Note: the PDK is modified. The flow below ran on ASAP7 with modified .lib files, in which the cells' delays, pin capacitances and power were randomly rescaled. The results are therefore not those of the original ASAP7. The other PDK files (.lef, .gds, wire RC) are unchanged.

<file path="src/rtl/adc_capture_ctrl.sv">
// ADC capture sequencer: divides hclk into adc_clk, waits for a level-crossing trigger and
// streams a block of samples into the capture RAM write port.
module adc_capture_ctrl #(
  parameter int unsigned ADDR_W = 10,
  parameter int unsigned DATA_W = 8
) (
  input  logic              hclk,
  input  logic              hresetn,
  input  logic              cfg_start,
  input  logic              cfg_abort,
  input  logic [15:0]       cfg_div,
  input  logic [ADDR_W:0]   cfg_len,
  input  logic [1:0]        cfg_trig_mode,
  input  logic [DATA_W-1:0] cfg_trig_level,
  input  logic [DATA_W-1:0] adc_data,
  output logic              adc_clk,
  output logic              mem_we,
  output logic [ADDR_W-1:0] mem_addr,
  output logic [DATA_W-1:0] mem_wdata,
  output logic              busy,
  output logic              done,
  output logic [ADDR_W:0]   sample_cnt
);

  localparam logic [ADDR_W:0] Depth = {1'b1, {ADDR_W{1'b0}}};

  typedef enum logic [2:0] {StIdle, StArmed, StWaitTrig, StCapture, StDone} state_e;

  state_e              state_q, state_d;
  logic [15:0]         div_q, div_cnt_q, div_cnt_d;
  logic [ADDR_W:0]     len_q, sample_cnt_q, sample_cnt_d;
  logic [1:0]          mode_q;
  logic [DATA_W-1:0]   level_q, s_cur_q, mem_wdata_q, mem_wdata_d;
  logic [ADDR_W-1:0]   mem_addr_q, mem_addr_d;
  logic                adc_clk_q, adc_clk_d, mem_we_q, done_q, done_d;

  logic [15:0]         div_max, half;
  logic [ADDR_W:0]     len_in_eff, cnt_inc;
  logic                running, running_d, tick, rise_hit, fall_hit, last, write, latch;

  assign div_max    = (div_q == 16'd0) ? 16'd1 : div_q;
  assign half       = div_max >> 1;
  assign running    = (state_q == StArmed) || (state_q == StWaitTrig) || (state_q == StCapture);
  assign running_d  = (state_d == StArmed) || (state_d == StWaitTrig) || (state_d == StCapture);
  assign tick       = running && (div_cnt_q == div_max);
  // s_cur_q still holds the previous sample while adc_data is the one being taken
  assign rise_hit   = (s_cur_q < level_q) && (adc_data >= level_q);
  assign fall_hit   = (s_cur_q > level_q) && (adc_data <= level_q);
  assign len_in_eff = ((cfg_len == '0) || (cfg_len > Depth)) ? Depth : cfg_len;
  assign cnt_inc    = sample_cnt_q + 1'b1;
  assign last       = (cnt_inc == len_q);

  always_comb begin
    state_d = state_q;
    write   = 1'b0;
    latch   = 1'b0;
    unique case (state_q)
      StIdle: begin
        if (cfg_start) begin
          state_d = StArmed;
          latch   = 1'b1;
        end
      end
      StArmed: begin
        if (tick) begin
          if ((mode_q == 2'd0) || (mode_q == 2'd3)) begin
            write   = 1'b1;
            state_d = last ? StDone : StCapture;
          end else begin
            state_d = StWaitTrig;
          end
        end
      end
      StWaitTrig: begin
        if (tick && (((mode_q == 2'd1) && rise_hit) || ((mode_q == 2'd2) && fall_hit))) begin
          write   = 1'b1;
          state_d = last ? StDone : StCapture;
        end
      end
      StCapture: begin
        if (tick) begin
          write   = 1'b1;
          state_d = last ? StDone : StCapture;
        end
      end
      StDone:  state_d = StIdle;
      default: state_d = StIdle;
    endcase
    // Abort overrides start and a coinciding final write
    if (cfg_abort) begin
      state_d = StIdle;
      write   = 1'b0;
      latch   = 1'b0;
    end
  end

  always_comb begin
    div_cnt_d    = div_cnt_q + 16'd1;
    if (!running || (state_d == StIdle) || (div_cnt_q == div_max)) div_cnt_d = 16'd0;
    adc_clk_d    = running_d && (div_cnt_d > half);
    sample_cnt_d = sample_cnt_q;
    mem_addr_d   = mem_addr_q;
    mem_wdata_d  = mem_wdata_q;
    done_d       = done_q;
    if (latch) begin
      sample_cnt_d = '0;
      done_d       = 1'b0;
    end
    if (write) begin
      mem_addr_d   = sample_cnt_q[ADDR_W-1:0];
      mem_wdata_d  = adc_data;
      sample_cnt_d = cnt_inc;
      if (last) done_d = 1'b1;
    end
    if (cfg_abort) done_d = 1'b0;
  end

  always_ff @(posedge hclk or negedge hresetn) begin
    if (!hresetn) begin
      state_q      <= StIdle;
      div_q        <= '0;
      len_q        <= '0;
      mode_q       <= '0;
      level_q      <= '0;
      div_cnt_q    <= '0;
      adc_clk_q    <= 1'b0;
      s_cur_q      <= '0;
      mem_we_q     <= 1'b0;
      mem_addr_q   <= '0;
      mem_wdata_q  <= '0;
      done_q       <= 1'b0;
      sample_cnt_q <= '0;
    end else begin
      state_q      <= state_d;
      div_cnt_q    <= div_cnt_d;
      adc_clk_q    <= adc_clk_d;
      mem_we_q     <= write;
      mem_addr_q   <= mem_addr_d;
      mem_wdata_q  <= mem_wdata_d;
      done_q       <= done_d;
      sample_cnt_q <= sample_cnt_d;
      if (tick) s_cur_q <= adc_data;
      if (latch) begin
        div_q   <= cfg_div;
        len_q   <= len_in_eff;
        mode_q  <= cfg_trig_mode;
        level_q <= cfg_trig_level;
      end
    end
  end

  assign adc_clk    = adc_clk_q;
  assign mem_we     = mem_we_q;
  assign mem_addr   = mem_addr_q;
  assign mem_wdata  = mem_wdata_q;
  assign busy       = running;
  assign done       = done_q;
  assign sample_cnt = sample_cnt_q;

endmodule

</file>
<file path="config.mk">
export PLATFORM = asap7
export DESIGN_NAME = adc_capture_ctrl
export DESIGN_NICKNAME = d
export VERILOG_FILES = /design/src/rtl/adc_capture_ctrl.sv
export SDC_FILE = /design/constraint.sdc
export NUM_CORES = 1
export LEC_CHECK = 0
export BUFFER_PORTS_ARGS = -buffer_cell BUFx2_ASAP7_75t_R
export CORE_MARGIN = 2.5
export CORE_UTILIZATION = 59
export CORNER = TC
export CTS_CLUSTER_SIZE = 25
export DETAILED_ROUTE_END_ITERATION = 10
export HOLD_SLACK_MARGIN = 12.0
export PLACE_DENSITY = 0.9
export SYNTH_ARGS = -nofsm -noshare
export SYNTH_HDL_FRONTEND = slang
export SYNTH_SLANG_ARGS = --single-unit
export TC_NLDM_LIB_FILES = /design/modified/asap7sc7p5t_AO_RVT_TT_nldm_211120.lib /design/modified/asap7sc7p5t_INVBUF_RVT_TT_nldm_220122.lib /design/modified/asap7sc7p5t_OA_RVT_TT_nldm_211120.lib /design/modified/asap7sc7p5t_SIMPLE_RVT_TT_nldm_211120.lib /design/modified/asap7sc7p5t_SEQ_RVT_TT_nldm_220123.lib
</file>
<file path="constraint.sdc">
# times in ps, capacitances in fF
create_clock -name hclk -period 880 [get_ports hclk]
set_clock_uncertainty 10 [all_clocks]
set_input_delay 44 -clock hclk [delete_from_list [all_inputs] [get_ports hclk]]
set_output_delay 44 -clock hclk [all_outputs]
set_load 5 [all_outputs]
</file>
<file path="asap7_excerpts/config.mk">
# Excerpt of asap7/config.mk
# The design's config.mk overrides what is set with ?=.
export DONT_USE_CELLS          = *x1p*_ASAP7* *xp*_ASAP7*
export DONT_USE_CELLS          += SDF* ICG*
export IO_PLACER_H             ?= M4
export IO_PLACER_V             ?= M5
export MIN_ROUTING_LAYER       ?= M2
export MIN_CLK_ROUTING_LAYER   ?= M4
export MAX_ROUTING_LAYER       ?= M7
</file>
<file path="asap7_excerpts/tech.lef">
# Excerpt of asap7/lef/asap7_tech_1x_201209.lef
LAYER M2
  TYPE ROUTING ;
  DIRECTION HORIZONTAL ;
  WIDTH 0.018 ;
  PITCH 0.045 0.036 ;
END M2
LAYER M3
  TYPE ROUTING ;
  DIRECTION VERTICAL ;
  PITCH 0.036 ;
  WIDTH 0.018 ;
END M3
LAYER M4
  TYPE ROUTING ;
  DIRECTION HORIZONTAL ;
  PITCH 0.048 ;
  WIDTH 0.024 ;
END M4
LAYER M5
  TYPE ROUTING ;
  DIRECTION VERTICAL ;
  PITCH 0.048 ;
  WIDTH 0.024 ;
END M5
LAYER M6
  TYPE ROUTING ;
  DIRECTION HORIZONTAL ;
  PITCH 0.064 ;
  WIDTH 0.032 ;
END M6
LAYER M7
  TYPE ROUTING ;
  DIRECTION VERTICAL ;
  PITCH 0.064 ;
  WIDTH 0.032 ;
  TYPE ROUTING ;
  DIRECTION VERTICAL ;
END M7
# Excerpt of asap7/lef/asap7sc7p5t_28_R_1x_220121a.lef
SITE asap7sc7p5t
  CLASS CORE ;
  SIZE 0.054 BY 0.270 ;
END asap7sc7p5t
</file>
<file path="asap7_excerpts/setRC.tcl">
# Excerpt of asap7/setRC.tcl
# kohm/um and fF/um, for estimates until the routed wires are extracted.
set_layer_rc -layer M2 -resistance 4.62311E-02 -capacitance 1.84542E-01
set_layer_rc -layer M3 -resistance 3.63251E-02 -capacitance 1.53955E-01
set_layer_rc -layer M4 -resistance 2.03083E-02 -capacitance 1.89434E-01
set_layer_rc -layer M5 -resistance 1.93005E-02 -capacitance 1.71593E-01
set_layer_rc -layer M6 -resistance 1.18619E-02 -capacitance 1.76146E-01
set_layer_rc -layer M7 -resistance 1.25311E-02 -capacitance 1.47030E-01
set_wire_rc -signal -resistance 3.23151E-02 -capacitance 1.73323E-01
set_wire_rc -clock -resistance 5.13971E-02 -capacitance 1.44549E-01
</file>
<file path="asap7_excerpts/modified/cells.lib">
/* Modified .lib (not the original ASAP7 values) */
/* An excerpt, not the whole library; the values are the modified ones that the flow read. Cells:
   for some kinds of gate, the type with the most instances after synthesis of run 1. Some cells of
   the worst setup path after synthesis of run 1 are included. Some of that path's arcs have their
   delay table, with only the index points near the path's slews and loads. Where several tables fit
   an arc's edges, the slowest sets its delay; tables that set no delay on this path are left out.
   The other tables are samples, cut to their first index points. All files have the units and
   conditions of the first. Other cells, attributes and tables are omitted. */
/* /design/modified/asap7sc7p5t_AO_RVT_TT_nldm_211120.lib (modified) */
library (asap7sc7p5t_AO_RVT_TT_nldm_211120) {
  delay_model : table_lookup;
  capacitive_load_unit (1,ff);
  leakage_power_unit : "1pW";
  time_unit : "1ps";
  voltage_unit : "1V";
  nom_voltage : 0.7;
  lu_table_template (delay_template_7x7_x1) {
    variable_1 : input_net_transition;
    variable_2 : total_output_net_capacitance;
  }
  power_lut_template (power_template_7x7_x1) {
    variable_1 : input_transition_time;
    variable_2 : total_output_net_capacitance;
  }
  cell (AO21x1_ASAP7_75t_R) {
    area : 0.08748;
    leakage_power () {
      value : 67.9465;
    }
    pin (Y) {
      direction : output;
      function : "(A1 * A2) + (B)";
      max_capacitance : 46.08;
      timing () {
        related_pin : "A1";
        timing_sense : positive_unate;
        timing_type : combinational;
        cell_rise (delay_template_7x7_x1) {
          index_1 ("5, 10, 20");
          index_2 ("0.72, 1.44");
          values ( \
            "27.767, 33.217", \
            "29.6121, 35.0594", \
            "33.0012, 38.4542" \
          );
        }
      }
      internal_power () {
        related_pin : "B";
        when : "(!A1 * !A2)";
        rise_power (power_template_7x7_x1) {
          index_1 ("5, 10, 20");
          index_2 ("0.72, 1.44");
          values ( \
            "0.127351, 0.132459", \
            "0.122109, 0.126929", \
            "0.116973, 0.121035" \
          );
        }
      }
    }
    pin (A1) {
      direction : input;
      capacitance : 0.706152;
    }
    pin (A2) {
      direction : input;
      capacitance : 0.723925;
    }
    pin (B) {
      direction : input;
      capacitance : 0.724836;
    }
  }
}
/* /design/modified/asap7sc7p5t_INVBUF_RVT_TT_nldm_220122.lib (modified) */
library (asap7sc7p5t_INVBUF_RVT_TT_nldm_211120) {
  lu_table_template (delay_template_7x7_x1) {
    variable_1 : input_net_transition;
    variable_2 : total_output_net_capacitance;
  }
  cell (BUFx2_ASAP7_75t_R) {
    area : 0.0729;
    leakage_power () {
      value : 64.1202;
    }
    pin (Y) {
      direction : output;
      function : "A";
      max_capacitance : 92.16;
    }
    pin (A) {
      direction : input;
      capacitance : 0.448794;
    }
  }
  cell (BUFx3_ASAP7_75t_R) {
    area : 0.08748;
    pin (Y) {
      direction : output;
      function : "A";
      max_capacitance : 92.16;
      timing () {
        related_pin : "A";
        timing_sense : positive_unate;
        timing_type : combinational;
        cell_fall (delay_template_7x7_x1) {
          index_1 ("10, 20, 40");
          index_2 ("2.88, 5.76");
          values ( \
            "34.1402, 40.3772", \
            "40.2324, 46.4348", \
            "50.7256, 57.1337" \
          );
        }
      }
    }
    pin (A) {
      direction : input;
      capacitance : 0.528856;
    }
  }
  cell (INVx1_ASAP7_75t_R) {
    area : 0.04374;
    leakage_power () {
      value : 30.1837;
    }
    pin (Y) {
      direction : output;
      function : "!A";
      max_capacitance : 46.08;
    }
    pin (A) {
      direction : input;
      capacitance : 0.657124;
    }
  }
  cell (INVx4_ASAP7_75t_R) {
    area : 0.08748;
    pin (Y) {
      direction : output;
      function : "!A";
      max_capacitance : 184.32;
      timing () {
        related_pin : "A";
        timing_sense : negative_unate;
        timing_type : combinational;
        cell_fall (delay_template_7x7_x1) {
          index_1 ("80, 160");
          index_2 ("2.88, 5.76");
          values ( \
            "27.2526, 38.0262", \
            "35.1795, 49.9239" \
          );
        }
      }
    }
    pin (A) {
      direction : input;
      capacitance : 2.47664;
    }
  }
}
/* /design/modified/asap7sc7p5t_OA_RVT_TT_nldm_211120.lib (modified) */
library (asap7sc7p5t_OA_RVT_TT_nldm_211120) {
  lu_table_template (delay_template_7x7_x1) {
    variable_1 : input_net_transition;
    variable_2 : total_output_net_capacitance;
  }
  cell (OA211x2_ASAP7_75t_R) {
    area : 0.11664;
    pin (Y) {
      direction : output;
      function : "(A1 * B * C) + (A2 * B * C)";
      max_capacitance : 92.16;
      timing () {
        related_pin : "B";
        timing_sense : positive_unate;
        timing_type : combinational;
        when : "(A1 * A2 * C)";
        cell_fall (delay_template_7x7_x1) {
          index_1 ("10, 20, 40");
          index_2 ("1.44, 2.88, 5.76");
          values ( \
            "61.1468, 67.8576, 78.4654", \
            "66.6254, 73.3039, 83.9835", \
            "79.2281, 85.8183, 96.5825" \
          );
        }
      }
    }
    pin (A1) {
      direction : input;
      capacitance : 0.595472;
    }
    pin (A2) {
      direction : input;
      capacitance : 0.630628;
    }
    pin (B) {
      direction : input;
      capacitance : 0.480451;
    }
    pin (C) {
      direction : input;
      capacitance : 0.493434;
    }
  }
  cell (OAI21x1_ASAP7_75t_R) {
    area : 0.11664;
    leakage_power () {
      value : 82.6501;
    }
    pin (Y) {
      direction : output;
      function : "(!A1 * !A2) + (!B)";
      max_capacitance : 46.08;
      timing () {
        related_pin : "A1";
        timing_sense : negative_unate;
        timing_type : combinational;
        cell_rise (delay_template_7x7_x1) {
          index_1 ("10, 20, 40, 80");
          index_2 ("2.88, 5.76, 11.52, 23.04");
          values ( \
            "33.8947, 52.4065, 89.4916, 163.395", \
            "39.3989, 57.8865, 94.8086, 168.79", \
            "50.2847, 69.2262, 105.816, 179.502", \
            "66.326, 90.3671, 128.542, 202.455" \
          );
        }
      }
    }
    pin (A1) {
      direction : input;
      capacitance : 1.35713;
    }
    pin (A2) {
      direction : input;
      capacitance : 1.16205;
    }
    pin (B) {
      direction : input;
      capacitance : 1.52584;
    }
  }
}
/* /design/modified/asap7sc7p5t_SIMPLE_RVT_TT_nldm_211120.lib (modified) */
library (asap7sc7p5t_SIMPLE_RVT_TT_nldm_211120) {
  lu_table_template (delay_template_7x7_x1) {
    variable_1 : input_net_transition;
    variable_2 : total_output_net_capacitance;
  }
  power_lut_template (power_template_7x7_x1) {
    variable_1 : input_transition_time;
    variable_2 : total_output_net_capacitance;
  }
  cell (AND3x1_ASAP7_75t_R) {
    area : 0.08748;
    leakage_power () {
      value : 43.3268;
    }
    pin (Y) {
      direction : output;
      function : "(A * B * C)";
      max_capacitance : 46.08;
      timing () {
        related_pin : "A";
        timing_sense : positive_unate;
        timing_type : combinational;
        cell_rise (delay_template_7x7_x1) {
          index_1 ("5, 10, 20");
          index_2 ("0.72, 1.44, 2.88");
          values ( \
            "26.7219, 31.3364, 39.2281", \
            "28.3028, 32.975, 40.7761", \
            "31.7994, 36.3373, 44.2152" \
          );
        }
      }
    }
    pin (A) {
      direction : input;
      capacitance : 0.62514;
    }
    pin (B) {
      direction : input;
      capacitance : 0.586196;
    }
    pin (C) {
      direction : input;
      capacitance : 0.585427;
    }
  }
  cell (MAJx2_ASAP7_75t_R) {
    area : 0.13122;
    leakage_power () {
      value : 82.5892;
    }
    pin (Y) {
      direction : output;
      function : "(A * B) + (A * C) + (B * C)";
      max_capacitance : 92.16;
      timing () {
        related_pin : "A";
        timing_sense : positive_unate;
        timing_type : combinational;
        cell_rise (delay_template_7x7_x1) {
          index_1 ("5, 10");
          index_2 ("1.44, 2.88");
          values ( \
            "36.4169, 42.8789", \
            "38.8958, 45.345" \
          );
        }
      }
    }
    pin (A) {
      direction : input;
      capacitance : 0.585666;
    }
    pin (B) {
      direction : input;
      capacitance : 1.10516;
    }
    pin (C) {
      direction : input;
      capacitance : 0.93983;
    }
  }
  cell (NAND2x1_ASAP7_75t_R) {
    area : 0.08748;
    leakage_power () {
      value : 72.076;
    }
    pin (Y) {
      direction : output;
      function : "(!A) + (!B)";
      max_capacitance : 46.08;
      timing () {
        related_pin : "B";
        timing_sense : negative_unate;
        timing_type : combinational;
        cell_rise (delay_template_7x7_x1) {
          index_1 ("20, 40, 80");
          index_2 ("1.44, 2.88, 5.76");
          values ( \
            "20.1359, 27.1818, 40.9805", \
            "27.0148, 35.8634, 50.1794", \
            "36.8358, 48.8232, 67.059" \
          );
        }
      }
    }
    pin (A) {
      direction : input;
      capacitance : 0.970379;
    }
    pin (B) {
      direction : input;
      capacitance : 0.970524;
    }
  }
  cell (NOR2x1_ASAP7_75t_R) {
    area : 0.08748;
    leakage_power () {
      value : 40.2108;
    }
    pin (Y) {
      direction : output;
      function : "(!A * !B)";
      max_capacitance : 46.08;
      timing () {
        related_pin : "A";
        timing_sense : negative_unate;
        timing_type : combinational;
        cell_rise (delay_template_7x7_x1) {
          index_1 ("5, 10, 20");
          index_2 ("0.72, 1.44");
          values ( \
            "13.1995, 17.1897", \
            "15.338, 19.3596", \
            "18.7332, 23.2083" \
          );
        }
      }
    }
    pin (A) {
      direction : input;
      capacitance : 0.86117;
    }
    pin (B) {
      direction : input;
      capacitance : 0.874775;
    }
  }
  cell (OR3x1_ASAP7_75t_R) {
    area : 0.08748;
    leakage_power () {
      value : 40.5025;
    }
    pin (Y) {
      direction : output;
      function : "(A) + (B) + (C)";
      max_capacitance : 46.08;
      timing () {
        related_pin : "A";
        timing_sense : positive_unate;
        timing_type : combinational;
        cell_rise (delay_template_7x7_x1) {
          index_1 ("5, 10");
          index_2 ("0.72, 1.44, 2.88");
          values ( \
            "12.7725, 15.7104, 21.2935", \
            "14.3812, 17.3135, 22.9054" \
          );
        }
      }
    }
    pin (A) {
      direction : input;
      capacitance : 0.526443;
    }
    pin (B) {
      direction : input;
      capacitance : 0.492225;
    }
    pin (C) {
      direction : input;
      capacitance : 0.49248;
    }
  }
  cell (TIEHIx1_ASAP7_75t_R) {
    area : 0.04374;
    leakage_power () {
      value : 0.341965;
    }
    pin (H) {
      direction : output;
      function : "1";
    }
  }
  cell (XNOR2x1_ASAP7_75t_R) {
    area : 0.17496;
    pin (Y) {
      direction : output;
      function : "(A * B) + (!A * !B)";
      max_capacitance : 46.08;
      timing () {
        related_pin : "B";
        timing_sense : positive_unate;
        timing_type : combinational;
        when : "A";
        cell_fall (delay_template_7x7_x1) {
          index_1 ("20, 40, 80");
          index_2 ("0.72, 1.44, 2.88");
          values ( \
            "29.7318, 32.908, 38.7333", \
            "37.3295, 40.5643, 46.5092", \
            "47.8299, 51.177, 57.1621" \
          );
        }
      }
    }
    pin (A) {
      direction : input;
      capacitance : 1.47397;
    }
    pin (B) {
      direction : input;
      capacitance : 1.47086;
    }
  }
  cell (XOR2x2_ASAP7_75t_R) {
    area : 0.16038;
    leakage_power () {
      value : 124.433;
    }
    pin (Y) {
      direction : output;
      function : "(A * !B) + (!A * B)";
      max_capacitance : 92.16;
      internal_power () {
        related_pin : "B";
        when : "!A";
        rise_power (power_template_7x7_x1) {
          index_1 ("5, 10, 20");
          index_2 ("1.44, 2.88");
          values ( \
            "0.16637, 0.171573", \
            "0.164015, 0.169505", \
            "0.161673, 0.166562" \
          );
        }
      }
    }
    pin (A) {
      direction : input;
      capacitance : 0.893212;
    }
    pin (B) {
      direction : input;
      capacitance : 0.94287;
    }
  }
}
/* /design/modified/asap7sc7p5t_SEQ_RVT_TT_nldm_220123.lib (modified) */
library (asap7sc7p5t_SEQ_RVT_TT_nldm_220123) {
  lu_table_template (delay_template_7x7) {
    variable_1 : input_net_transition;
    variable_2 : total_output_net_capacitance;
  }
  power_lut_template (passive_power_template_7x1) {
    variable_1 : input_transition_time;
  }
  cell (DFFASRHQNx1_ASAP7_75t_R) {
    area : 0.37908;
    leakage_power () {
      value : 201.988;
    }
    pin (QN) {
      direction : output;
      function : "IQN";
      max_capacitance : 46.08;
      timing () {
        related_pin : "CLK";
        timing_sense : non_unate;
        timing_type : rising_edge;
        cell_fall (delay_template_7x7) {
          index_1 ("5, 10");
          index_2 ("0.72, 1.44");
          values ( \
            "65.9185, 73.2476", \
            "68.075, 75.421" \
          );
        }
      }
    }
    pin (CLK) {
      direction : input;
      capacitance : 0.384206;
      internal_power () {
        when : "(!D * !RESETN * !SETN * !QN)";
        rise_power (passive_power_template_7x1) {
          index_1 ("5, 10, 20");
          values ( \
            "0.202931, 0.200722, 0.197013" \
          );
        }
      }
    }
    pin (D) {
      direction : input;
      capacitance : 0.466194;
    }
    pin (RESETN) {
      direction : input;
      capacitance : 0.614026;
    }
    pin (SETN) {
      direction : input;
      capacitance : 0.895944;
    }
    ff (IQN,IQNN) {
      clear : "!SETN";
      clocked_on : "CLK";
      next_state : "!D";
      preset : "!RESETN";
    }
  }
}
</file>
Results with the modified .lib:
* After elaboration in Yosys (flattened, before gate mapping)
Index checks and enable logic that the tools add are counted.
** Storage, ports and cells
- Flip-flop bits (word level) :: 96
- Input port bits :: 49
- Logic and storage cells :: 81
** Cells by class
- Add/subtract/negate cells :: 2
- Order comparisons :: 6
- Eq/ne operators :: 11
- Mux-type cells :: 26
- Reduce and logical (&&, ||, !) cells :: 23
** Operators with widths (number)
- $mux W11 :: 3
- $mux W16 :: 2
- $mux W3 :: 7
- $add A16 B1 Y16 const B :: 1
- $eq A16 B16 Y1 :: 1
- $gt A16 B15 Y1 :: 1
- $logic_not A16 Y1 :: 1
- $eq A3 B2 Y1 const B :: 4
- $mux W1 :: 12
- $pmux W3 S4 :: 1
- $add A11 B1 Y11 const B :: 1
- $eq A11 B11 Y1 :: 1
- $gt A11 B11 Y1 const B :: 1
- $logic_not A11 Y1 :: 1
- $logic_or A1 B1 Y1 :: 9
- $ge A8 B8 Y1 :: 1
- $gt A8 B8 Y1 :: 1
- $le A8 B8 Y1 :: 1
- $lt A8 B8 Y1 :: 1
- $logic_and A1 B1 Y1 :: 7
- $eq A3 B1 Y1 const B :: 2
- $logic_not A3 Y1 :: 2
- $eq A2 B2 Y1 const B :: 2
- $pmux W1 S3 :: 1
- 4 further kinds :: 4

* Logic depth before layout (Yosys ltp)
Gate-level depths: netlist of run 1.
- Depth after elaboration :: 14
- Depth in mapped cells :: 14
- Mapped depth without buffers :: 10

* Least setup slack after synthesis of run 1
No wires, ideal clock.
- Path type :: register to register
- Start :: reg level_q[6]
- End :: reg mem_addr_q[0], in the netlist mem_addr[0]
- Library setup time :: 32.9 ps
- Data arrival time :: 728.2 ps
- Data required time :: 837.1 ps
- Path slack :: 108.9 ps
- Cell stages (with the launch flop) :: 13
- Clock period less this slack :: 771.1 ps
- Cells stage by stage :: DFFASRHQNx1 BUFx3 XNOR2x1 OA211x2 OA211x2 OA211x2 OA211x2 OA211x2 OAI21x1 INVx4 BUFx6f NAND2x1 OA21x2
** Between the ends
- Cells in the longest elaborated chain, start to end :: 8
** RTL lines
- start: declaration :: line 33 : logic [DATA_W-1:0] level_q, s_cur_q, mem_wdata_q, mem_wdata_d;
- start signal: assignment :: line 147 : level_q <= cfg_trig_level;
- $lt A8 B8 Y1 (tied with other cells) :: line 47 : assign rise_hit = (s_cur_q < level_q) && (adc_data >= level_q);
- $logic_and A1 B1 Y1 (on tied branches) :: line 47, 48
- $logic_and A1 B1 Y1 :: line 75 : if (tick && (((mode_q == 2'd1) && rise_hit) || ((mode_q == 2'd2) && fall_hit))) begin
- $logic_or A1 B1 Y1 * :: line 75
- $logic_and A1 B1 Y1 * :: line 75
- $mux W1 * :: line 75
- $pmux W1 S3 * :: line 57 : unique case (state_q)
- $mux W1 * :: line 90 : if (cfg_abort) begin
- net write :: line 39 : logic running, running_d, tick, rise_hit, fall_hit, last, write, latch;
- end signal: assignment :: line 138 : mem_addr_q <= mem_addr_d;
- end: declaration :: line 34 : logic [ADDR_W-1:0] mem_addr_q, mem_addr_d;
The timed path passes the listed nets; every way through them passes the cells marked *.
A chain may end at the register's enable or synchronous reset.

* Worst setup path after layout of run 1
- Start :: reg level_q[6]
- End :: reg sample_cnt_q[1], in the netlist sample_cnt[1]
** Between the ends
- Cells in the longest elaborated chain, start to end :: 9
** RTL lines
- $lt A8 B8 Y1 (tied with other cells) :: line 47
- $logic_and A1 B1 Y1 (on tied branches) :: line 47, 48
- $logic_and A1 B1 Y1 :: line 75
- $logic_or A1 B1 Y1 * :: line 75
- $logic_and A1 B1 Y1 * :: line 75
- $mux W1 * :: line 75
- $pmux W1 S3 * :: line 57
- $mux W1 * :: line 90
- $mux W11 / $reduce_bool A2 Y1 (equally long branches)
- end signal: assignment :: line 141 : sample_cnt_q <= sample_cnt_d;
- end: declaration :: line 31 : logic [ADDR_W:0] len_q, sample_cnt_q, sample_cnt_d;
Every way passes the cells marked *; elsewhere a longest branch is shown, timed or not.

* Use of the excerpt's cells after synthesis of run 1
** Cells by type
- DFFASRHQNx1 :: number 96, total area 36.392 um^2
- INVx1 :: number 74, total area 3.237 um^2
- AO21x1 :: number 72, total area 6.299 um^2
- BUFx2 :: number 51, total area 3.718 um^2
- AND3x1 :: number 40, total area 3.499 um^2
- NAND2x1 :: number 36, total area 3.149 um^2
- XOR2x2 :: number 31, total area 4.972 um^2
- NOR2x1 :: number 23, total area 2.012 um^2
- OAI21x1 :: number 21, total area 2.449 um^2
- OR3x1 :: number 19, total area 1.662 um^2
- OA211x2 :: number 14, total area 1.633 um^2
- BUFx3 :: number 4, total area 0.350 um^2
- MAJx2 :: number 2, total area 0.262 um^2
- XNOR2x1 :: number 1, total area 0.175 um^2
- INVx4 :: number 1, total area 0.087 um^2
- TIEHIx1 :: number 1, total area 0.044 um^2
- other types (26) :: number 163, total area 19.668 um^2
- total :: number 649, total area 89.609 um^2

* Cell delays on the worst setup path before layout of run 1
No wires, ideal clock.
** Start of the path
- Path type :: register to register
- Launch clock arrival :: 0.0 ps
** Arcs
- DFFASRHQNx1 :: arc CLK -> QN, edges rise -> fall, input slew 0.0 ps, fanout 1, load 0.53 fF, cell delay 61.8 ps, arrival at the output 61.8 ps
- BUFx3 :: arc A -> Y, edges fall -> fall, input slew 24.5 ps, fanout 6, load 5.40 fF, cell delay 48.1 ps, arrival at the output 109.9 ps
- XNOR2x1 :: arc B -> Y, edges fall -> fall, input slew 28.1 ps, fanout 1, load 0.48 fF, cell delay 31.8 ps, arrival at the output 141.7 ps
- OA211x2 :: arc C -> Y, edges fall -> fall, input slew 16.7 ps, fanout 2, load 1.17 fF, cell delay 66.7 ps, arrival at the output 208.4 ps
- OA211x2 :: arc B -> Y, edges fall -> fall, input slew 24.3 ps, fanout 2, load 1.55 fF, cell delay 69.9 ps, arrival at the output 278.2 ps
- OA211x2 :: arc C -> Y, edges fall -> fall, input slew 26.5 ps, fanout 2, load 1.72 fF, cell delay 75.4 ps, arrival at the output 353.6 ps
- OA211x2 :: arc A1 -> Y, edges fall -> fall, input slew 27.5 ps, fanout 2, load 1.79 fF, cell delay 63.2 ps, arrival at the output 416.8 ps
- OA211x2 :: arc A2 -> Y, edges fall -> fall, input slew 27.9 ps, fanout 2, load 2.31 fF, cell delay 67.7 ps, arrival at the output 484.6 ps
- OAI21x1 :: arc A1 -> Y, edges fall -> rise, input slew 31.7 ps, fanout 10, load 7.94 fF, cell delay 78.4 ps, arrival at the output 563.0 ps
- INVx4 :: arc A -> Y, edges rise -> fall, input slew 126.9 ps, fanout 8, load 4.92 fF, cell delay 41.2 ps, arrival at the output 604.2 ps
- BUFx6f :: arc A -> Y, edges fall -> fall, input slew 50.9 ps, fanout 10, load 6.78 fF, cell delay 54.2 ps, arrival at the output 658.3 ps
- NAND2x1 :: arc B -> Y, edges fall -> rise, input slew 23.1 ps, fanout 2, load 2.22 fF, cell delay 25.2 ps, arrival at the output 683.5 ps
- OA21x2 :: arc B -> Y, edges rise -> rise, input slew 40.8 ps, fanout 1, load 0.47 fF, cell delay 44.7 ps, arrival at the output 728.2 ps
** At the end point
- Data arrival time :: 728.2 ps
- Data required time :: 837.1 ps
- Path slack :: 108.9 ps

Results with the modified .lib:
==> metrics.txt, run 1 <==
status=complete, no violations; H-tree lvl count=3; reg2reg end=sample_cnt[1]$_DFFE_PN0P_; P&R area growth vs syn=21.1%; die height=~17 µm; Final Instance Area=109 µm²; via count=between 7,000 and 8,000; CTS tree=done; global-route usage over all layers=0.0825; Power Total=256 µW; DRT M2 WL=about 620 µm; post-DP HPWL=1450 µm; Worst-path clk slew=about 47 ps; Fin. Hold Viols=0; Worst Hold Class=input port to flop; WHS Path Cells=4; initial core utilization=0.615; Routability Congestion=roughly 0.58; final WL=2080 µm; root buf cell=BUFx4; commonest cells after routing, fill and taps aside=192 x BUFx2, 96 x DFFASRHQNx1, 96 x TIEHIx1, 74 x INVx1, 72 x AO21x1; Worst Path Arrival=roughly 880 ps; global-route wire length before repair=between 3000 and 4000 µm; multi-input logic area=about 46 µm²; Post-DP Area=around 98 µm²; total CTS buffers=9; Post-synth top flop=DFFASRHQNx1; vias in the first global route=6,527; endpoints failing setup=0; synthesized area=~90 µm²; Max Clk Rate=around 1.3 GHz; Worst Hold Launch=adc_data[0]; DR pass1 iterations=4; wire per inst=~2.1 µm; Gate power share=0.348; n_diodes=0; CTS Sinks=96; port bufs=81; Clk network pwr share=0.304; Clock Latency Late Sink=116 ps; post-synthesis cell type count=42; CP Max Fanout=20; Nets=946; YS warnings=1; chip width=17.3 µm; Slew HR=0.248; CP startpoint kind=flop; Mapped Cells=~650; max-cap viol count=0; switching power of the nets=96.5 µW; Flop pwr share=0.349; R2R Setup Slk=about 80 ps; area leader, netlist=DFFASRHQNx1; RSZ-0062 raised after global routing=no; Post-CTS Hold Fix Bufs=around 110; Net Sw Frac=0.377; PD cells=2360 nW/µm²; Peak VDD IR=around 1.1 mV; RR Startpoint=level_q[6]$_DFFE_PN0P_; Hold EP=mem_wdata[0]$_DFFE_PN0P_; M3 wire len=around 1100 µm; ranking of synthesized cells by area=DFFASRHQNx1 41%, AO21x1 7.0%, XOR2x2 5.5%; Worst EP required=roughly 960 ps; Placeable Area=between 100 and 150 µm²; grt ovf=0; Setup CP Type=flop to flop; ANT nets after route=0; LEAKAGE=approximately 0.045 µW; min Tclk post-route=approximately 800 ps; drt initial violations=about 180; drt via density=just over 7; register bit total from synthesis=96; worst reg-to-reg path cell count=10; Worst Tran Pin Value=between 200 and 250 ps; DRC Markers=0; Register Area=between 30 and 40 µm²; sequential area share after synthesis=0.406; internal power of the cells=between 150 and 200 µW; Post-CTS Setup Inserts=0; most common cell after layout, fill and taps aside=BUFx2; die area=300 µm²; largest net degree at the start of global routing=64; Avg Inst Size Synth=about 0.14 µm²; top cell type's share of synthesized area=0.406; Max Slew Vio Count=0; M4 WL=just over 300 µm; CP endpoint kind=flop; Setup TNS Final=0 ps; Synth async-reset ratio=1.00; Core Rows=44; # IOs=82; CTS Buffer Depth=2; layout cell share with drive strength beyond 1=0.397; Fillers=618; period utilization=0.907
kinds of logic after synthesis:
group | share of synthesized area
simple gates | 0.208
other cells | 0.000488
xor+xnor | 0.0914
compound gates | 0.207
fa+ha+maj | 0.00293
flops | 0.406
buf+inv | 0.0841
critical path, cell delays in order (launching register included):
cell and delay [ps]:
DFFASRHQNx1 116, XNOR2x1 47, OA211x2 75, OA211x2 75, OA211x2 79, OA211x2 65, OA211x2 70, OAI21x1 53
BUFx3 88, AND3x1 49, AO221x1 40
power by group through the flow:
stage	Clock [µW]	Sequential, µW	Combinational, µW
after detailed placement	0	91.5	74.7
after floorplan	0	80.7	76.2
after global routing	81.6	90.0	91.9
after CTS	77.9	89.0	86.8
after global placement	0	91.1	73.6
final	77.7	89.3	88.9
through the flow:
| stage | std cells | util | worst slack (ps) | hold WS, ps |
|---|---|---|---|---|
| after CTS | 989 | 0.745 | 98.4 | 12.3 |
| after global routing | 990 | 0.745 | 72.1 | 12.3 |
| after floorplan | 744 | - | 109 | 7.33 |
| final | 990 | 0.745 | 81.6 | 16.8 |
| after detailed placement | 862 | 0.676 | 105 | 71.9 |
| after global placement | 862 | 0.676 | 111 | 71.0 |
worst max-delay path by stage:
stage | startpoint | to | slack, ps | cells past startpoint
after floorplan | level_q[6]$_DFFE_PN0P_ | mem_addr[0]$_DFFE_PN0P_ | 109 | 12
after global placement | level_q[6]$_DFFE_PN0P_ | sample_cnt[1]$_DFFE_PN0P_ | 111 | 10
after detailed placement | level_q[6]$_DFFE_PN0P_ | sample_cnt[1]$_DFFE_PN0P_ | 105 | 10
after CTS | level_q[6]$_DFFE_PN0P_ | sample_cnt[1]$_DFFE_PN0P_ | 98 | 10
after global routing | level_q[6]$_DFFE_PN0P_ | sample_cnt[1]$_DFFE_PN0P_ | 72 | 10
final | level_q[6]$_DFFE_PN0P_ | sample_cnt[1]$_DFFE_PN0P_ | 82 | 10
state kept, by name, indices dropped and copies added, names as in the netlist:
signal      flops
mem_wdata       8
level_q         8
state_q         3
done            1
mem_we          1
mode_q          2
adc_clk         1
len_q          11
div_cnt_q      16
sample_cnt     11
s_cur_q         8
div_q          16
mem_addr       10
layout make-up:
| type | instances | share of cell area |
|---|---|---|
| Multi-Input combinational cell | 421 | 0.421 |
| Clock inverter | 5 | 0.00430 |
| Tap cell | 88 | 0.0236 |
| Sequential cell | 96 | 0.335 |
| Timing Repair Buffer | 198 | 0.135 |
| Inverter | 75 | 0.0306 |
| Tie cell | 96 | 0.0387 |
| Clock buffer | 11 | 0.0121 |
Yosys cell counts (2+ instances only):
library cell and n:
DFFASRHQNx1 96, MAJx2 2, OAI22x1 4, OA211x2 14, AO22x1 6, AOI221x1 2, INVx1 74, AND2x2 34
XOR2x2 31, NAND2x1 36, OR3x1 19, AO221x1 5, OR2x2 12, BUFx2 51, OAI21x1 21, OR5x1 4
AO32x1 6, AOI21x1 4, AND5x1 2, AO21x1 72, AO211x2 2, AOI22x1 2, AOI211x1 3, AND3x1 40
AND4x1 7, OR4x1 13, OA22x2 3, NOR2x1 23, OA21x2 21, NAND3x1 2, XNOR2x2 19, NOR3x1 6
BUFx3 4
routing by layer:
metal	share of wire	track usage
M7	0	0
M6	0	0
M5	0.040	0.0227
M4	0.15	0.0385
M3	0.51	0.177
M2	0.30	0.162
(Power assumes the default switching activity.)
==> inputs of run 2 (changes only) <==
clock period = 890 ps   (was 880 ps; I/O delays follow)
Results with the modified .lib:
==> run 2 against run 1 <==
Effect of this change: worst hold slack better by 1.8 ps; critical path type unchanged; flip-flop and latch count unchanged; wire length up 0.91%; via count about the same; non-clock buffer count down 8; global-route usage up 0.093 points; core utilization down 0.60 points; design area down 0.81%; first-iteration DRC count up 31%; total power down 5.5%.
==> metrics.txt, run 2 (synthesis gave the netlist of run 1 again) <==
period utilization=0.893; M4 WL=300 µm; post-DP HPWL=about 1500 µm; Slew HR=0.184; final WL=2100 µm; min Tclk post-route=just under 800 ps; grt ovf=0; Clock Latency Late Sink=around 110 ps; top flop regs=div_cnt_q: 16 flops, div_q: 16 flops; drt via density=7.20; global-route wire length before repair=between 3000 and 4000 µm; Worst Hold Class=input port to flop; Post-Layout Cell Count=approximately 980; total CTS buffers=9; Max Clk Rate=between 1 and 1.5 GHz; via count=a little over 7,000; port bufs=81; initial core utilization=0.615; CP endpoint kind=flop; status=complete, no violations; drt initial violations=231; root buf cell=BUFx4; DP Cell Count=between 800 and 900; n_diodes=0; PD cells=2250 nW/µm²; Routability Congestion=~0.57; CP startpoint kind=flop; max-cap viol count=0; Core Rows=44; CTS Buffer Depth=2; die area=~300 µm²; Nets=938; most common cell after layout, fill and taps aside=BUFx2; CTS tree=done; layout cell share with drive strength beyond 1=0.391; DRC Markers=0; Worst Tran Pin Value=~260 ps; Placeable Area=between 100 and 150 µm²; ANT nets after route=0; Worst Path Arrival=approximately 870 ps; DR pass1 iterations=4; H-tree lvl count=3; global-route usage over all layers=0.0834; endpoints failing setup=0; commonest cells after routing, fill and taps aside=186 x BUFx2, 96 x DFFASRHQNx1, 96 x TIEHIx1, 74 x INVx1, 72 x AO21x1; post-CTS sizing=0; Setup TNS Final=0 ps; # IOs=between 80 and 90; Worst-path clk slew=roughly 44 ps; CTS Sinks=between 90 and 100; die height=17.3 µm; M3 wire len=1090 µm; chip width=17.3 µm; Place WS=118 ps; Worst EP required=about 970 ps; CP Max Fanout=36; DRT M2 WL=slightly above 600 µm; Fin. Hold Viols=0; Power Total=around 240 µW; RSZ-0062 raised after global routing=no; vias in the first global route=~6,600; Peak VDD IR=roughly 0.92 mV; wire per inst=approximately 2.1 µm; Setup CP Type=flop to flop; P&R area growth vs syn=20.1%; post-route setup slack=between 90 and 100 ps; largest net degree at the start of global routing=between 60 and 70; Max Slew Vio Count=0; LEAKAGE=0.0447 µW
==> run 2: cell types whose count changed in the layout (fill, tap and decap cells not counted), sizes merged <==
cell and change:
BUF -9, INV +1
==> run 2: per-stage QoR <==
| step | hold slack (ps) | util | instance area, µm² |
|---|---|---|---|
| 4_1_cts | 12.1 | 0.737 | 107 |
| 3_5_place_dp | 68.2 | 0.676 | 98.5 |
| 6_report | 18.6 | 0.739 | 108 |
| 2_1_floorplan | 7.83 | - | 93.8 |
| 3_3_place_gp | 68.2 | 0.676 | 98.5 |
| 5_1_grt | 12.3 | 0.739 | 108 |
==> run 2: area by class of cell <==
type	count	area (µm²)
clock buffers	10	0.991
clock inverters	6	0.525
fillers	625	38.0
inverters	75	3.32
multi-input cells	421	45.6
flip-flops and latches	96	36.4
well taps	88	2.57
tie cells	96	4.20
repair buffers	190	14.0
==> run 2: what timing repair did <==
item / in CTS / in global routing
endpoints found under the setup margin: 0 / 0
hold buffers: 101 / 4
setup buffers: 0 / 0
hold endpoints to repair: 90 / 4
==> run 2: final timing paths <==
check,slack (ps),cells past startpoint,to,startpoint
worst max-delay path,95,10,sample_cnt[2]$_DFFE_PN0P_,level_q[6]$_DFFE_PN0P_
worst min-delay path,19,4,div_q[14]$_DFFE_PN0P_,cfg_div[14]
worst max register to register,95,10,sample_cnt[2]$_DFFE_PN0P_,level_q[6]$_DFFE_PN0P_
worst min register to register,77,1,len_q[10]$_DFFE_PN0P_,len_q[10]$_DFFE_PN0P_
max in group asynchronous,779,3,len_q[1]$_DFFE_PN0P_,hresetn
min in group asynchronous,28,3,div_q[11]$_DFFE_PN0P_,hresetn
==> run 2: critical path: stages, from the launching register on <==
cell	delay, ps
DFFASRHQNx1	120
XNOR2x1	47
OA211x2	75
OA211x2	75
OA211x2	80
OA211x2	65
OA211x2	71
OAI21x1	52
BUFx6f	82
NAND2x2	49
OAI21x1	35
==> run 2: layer usage <==
metal / vias to the layer above / GRT usage / share of wire
M7: - / 0 / 0
M6: 0 / 0 / 0.0014
M5: 4 / 0.0269 / 0.043
M4: 91 / 0.0327 / 0.14
M3: 656 / 0.180 / 0.52
M2: 3758 / 0.164 / 0.29
M1: 2561 / - / -
==> run 2: report_power, final <==
| part | switching (µW) | leakage, µW | internal [µW] |
|---|---|---|---|
| Clock | 40.9 | 0.000899 | 26.5 |
| Combinational | 37.6 | 0.0333 | 48.3 |
| Sequential | 15.8 | 0.0106 | 72.7 |
==> inputs of run 3 (changes only) <==
BUFFER_PORTS_ARGS = -buffer_cell BUFx4_ASAP7_75t_R   (was -buffer_cell BUFx2_ASAP7_75t_R)
CAP_MARGIN = 10   (was not set)
Results with the modified .lib:
==> run 3 against run 2 <==
Effect of this change: via count decreased by 3.4%; critical endpoint is now sample_cnt[0]$_DFFE_PN0P_; global-route usage decreased by 0.22 points; maximum frequency is 0.24% lower; sequential power is essentially flat; largest cell class unchanged.
==> metrics.txt, run 3 (synthesis gave the netlist of run 1 again) <==
Max Clk Rate=~1.3 GHz; n_diodes=0; commonest cells after routing, fill and taps aside=96 x DFFASRHQNx1, 96 x TIEHIx1, 91 x BUFx2, 90 x BUFx4, 74 x INVx1; post-DP HPWL=1430 µm; RSZ-0062 raised after global routing=no; switching power of the nets=between 90 and 100 µW; ANT nets after route=0; vias in the first global route=roughly 6,300; Placeable Area=about 150 µm²; CTS tree=done; P&R area growth vs syn=22.2%; global-route usage over all layers=0.0811; min Tclk post-route=around 800 ps; Nets=925; # IOs=about 80; largest net degree at the start of global routing=62; Routability Congestion=0.555; drt initial violations=240; port bufs=81; layout cell share with drive strength beyond 1=0.383; initial core utilization=0.615; CTS Sinks=96; period utilization=0.895; DRC Markers=0; CTS Buffer Depth=2; Slew HR=0.291; endpoints failing setup=0; Peak VDD IR=roughly 0.94 mV; CP bufs+invs=1; CP peak stage delay=around 120 ps; worst hold slack=a little under 20 ps; Worst Tran Pin Value=around 230 ps; total CTS buffers=9; Gate power share=0.337; max-cap viol count=0; CP most frequent cell=OA211x2; internal power of the cells=~160 µW; Worst Path Arrival=slightly below 900 ps; final WL=2040 µm; LEAKAGE=~0.047 µW; Net Sw Frac=0.360; CP max-delay cell=DFFASRHQNx1; Fin. Hold Viols=0; Worst Hold Class=input port to flop; via count=6,828; DR pass1 iterations=4; Worst EP required=slightly below 1000 ps; Setup CP Type=flop to flop; grt ovf=0; die area=~300 µm²; top flop regs=div_cnt_q: 16 flops, div_q: 16 flops; status=complete, no violations; CP endpoint kind=flop; Max Slew Vio Count=0; global-route wire length before repair=around 3200 µm; R2R Setup Slk=93 ps; Clock Latency Late Sink=114 ps; Core Rows=44; H-tree lvl count=3; chip width=approximately 17 µm; Setup TNS Final=0 ps; Worst-path clk slew=around 45 ps; CP startpoint kind=flop; die height=about 17 µm; root buf cell=BUFx4; cells along the critical path=XNOR2x1 -> OA211x2 -> OA211x2 -> OA211x2 -> OA211x2 -> OA211x2 -> OAI21x1 -> BUFx6f -> NAND2x2 -> OAI21x1; Fillers=628; PD cells=2320 nW/µm²; Flop pwr share=0.347; wire per inst=approximately 2.1 µm; CP delay by family, top=compound AO/OA/AOI/OAI gates; CP Max Fanout=36; Clk network pwr share=0.316; drt via density=7.05
-- run 3: tightest hold or removal path, cell delays in order --
cell     delay [ps]
BUFx2            22
BUFx4            39
OR4x1            16
AND3x1           31
AOI21x1          16
-- run 3: cell type report --
cell class                      instances  area [µm²]  area share
Clock buffer                           12        1.59      0.0145
Tap cell                               88        2.57      0.0234
Tie cell                               96        4.20      0.0384
Sequential cell                        96        36.4       0.332
Clock inverter                          4       0.321     0.00293
Multi-Input combinational cell        421        45.6       0.417
Timing Repair Buffer                  177        15.5       0.141
Inverter                               75        3.32      0.0304
-- run 3: timing repair --
item,4_1_cts,5_1_grt
endpoints found under the hold margin,115,4
setup buffers,0,0
hold buffers,88,4
setup endpoints to repair,0,0
-- run 3: metrics by stage --
stage           util  instances  area [µm²]  power (µW)  worst slack (ps)
2_1_floorplan      -        744        93.8         155               119
3_3_place_gp   0.692        861         101         166               125
3_5_place_dp   0.692        861         101         167               122
4_1_cts        0.750        965         109         253               109
5_1_grt        0.752        969         109         263              76.8
6_report       0.752        969         109         254              93.4
-- run 3: final timing paths --
path | cells after the start | end | from
max in group asynchronous | 4 | done$_DFF_PN0_ | hresetn
max reg2reg | 10 | sample_cnt[0]$_DFFE_PN0P_ | level_q[6]$_DFFE_PN0P_
min | 5 | len_q[10]$_DFFE_PN0P_ | cfg_len[9]
min in group asynchronous | 4 | div_q[13]$_DFFE_PN0P_ | hresetn
max | 10 | sample_cnt[0]$_DFFE_PN0P_ | level_q[6]$_DFFE_PN0P_
min reg2reg | 1 | len_q[10]$_DFFE_PN0P_ | len_q[10]$_DFFE_PN0P_
-- run 3: per-layer routing --
| layer | vias up | track usage | wire (µm) |
|---|---|---|---|
| M6 | 0 | 0 | 0 |
| M2 | 3658 | 0.167 | 602 |
| M4 | 82 | 0.0315 | 307 |
| M1 | 2535 | - | - |
| M5 | 2 | 0.0244 | 79 |
| M7 | - | 0 | 0 |
| M3 | 551 | 0.171 | 1050 |
-- run 3: power by group through the flow --
stage / Sequential [µW] / Clock (µW) / Combinational, µW
after floorplan: 79.8 / 0 / 75.3
final: 88.3 / 80.3 / 85.8
after global placement: 90.1 / 0 / 75.5
after CTS: 87.9 / 80.9 / 84.1
after global routing: 89.1 / 84.6 / 88.9
after detailed placement: 90.5 / 0 / 76.5
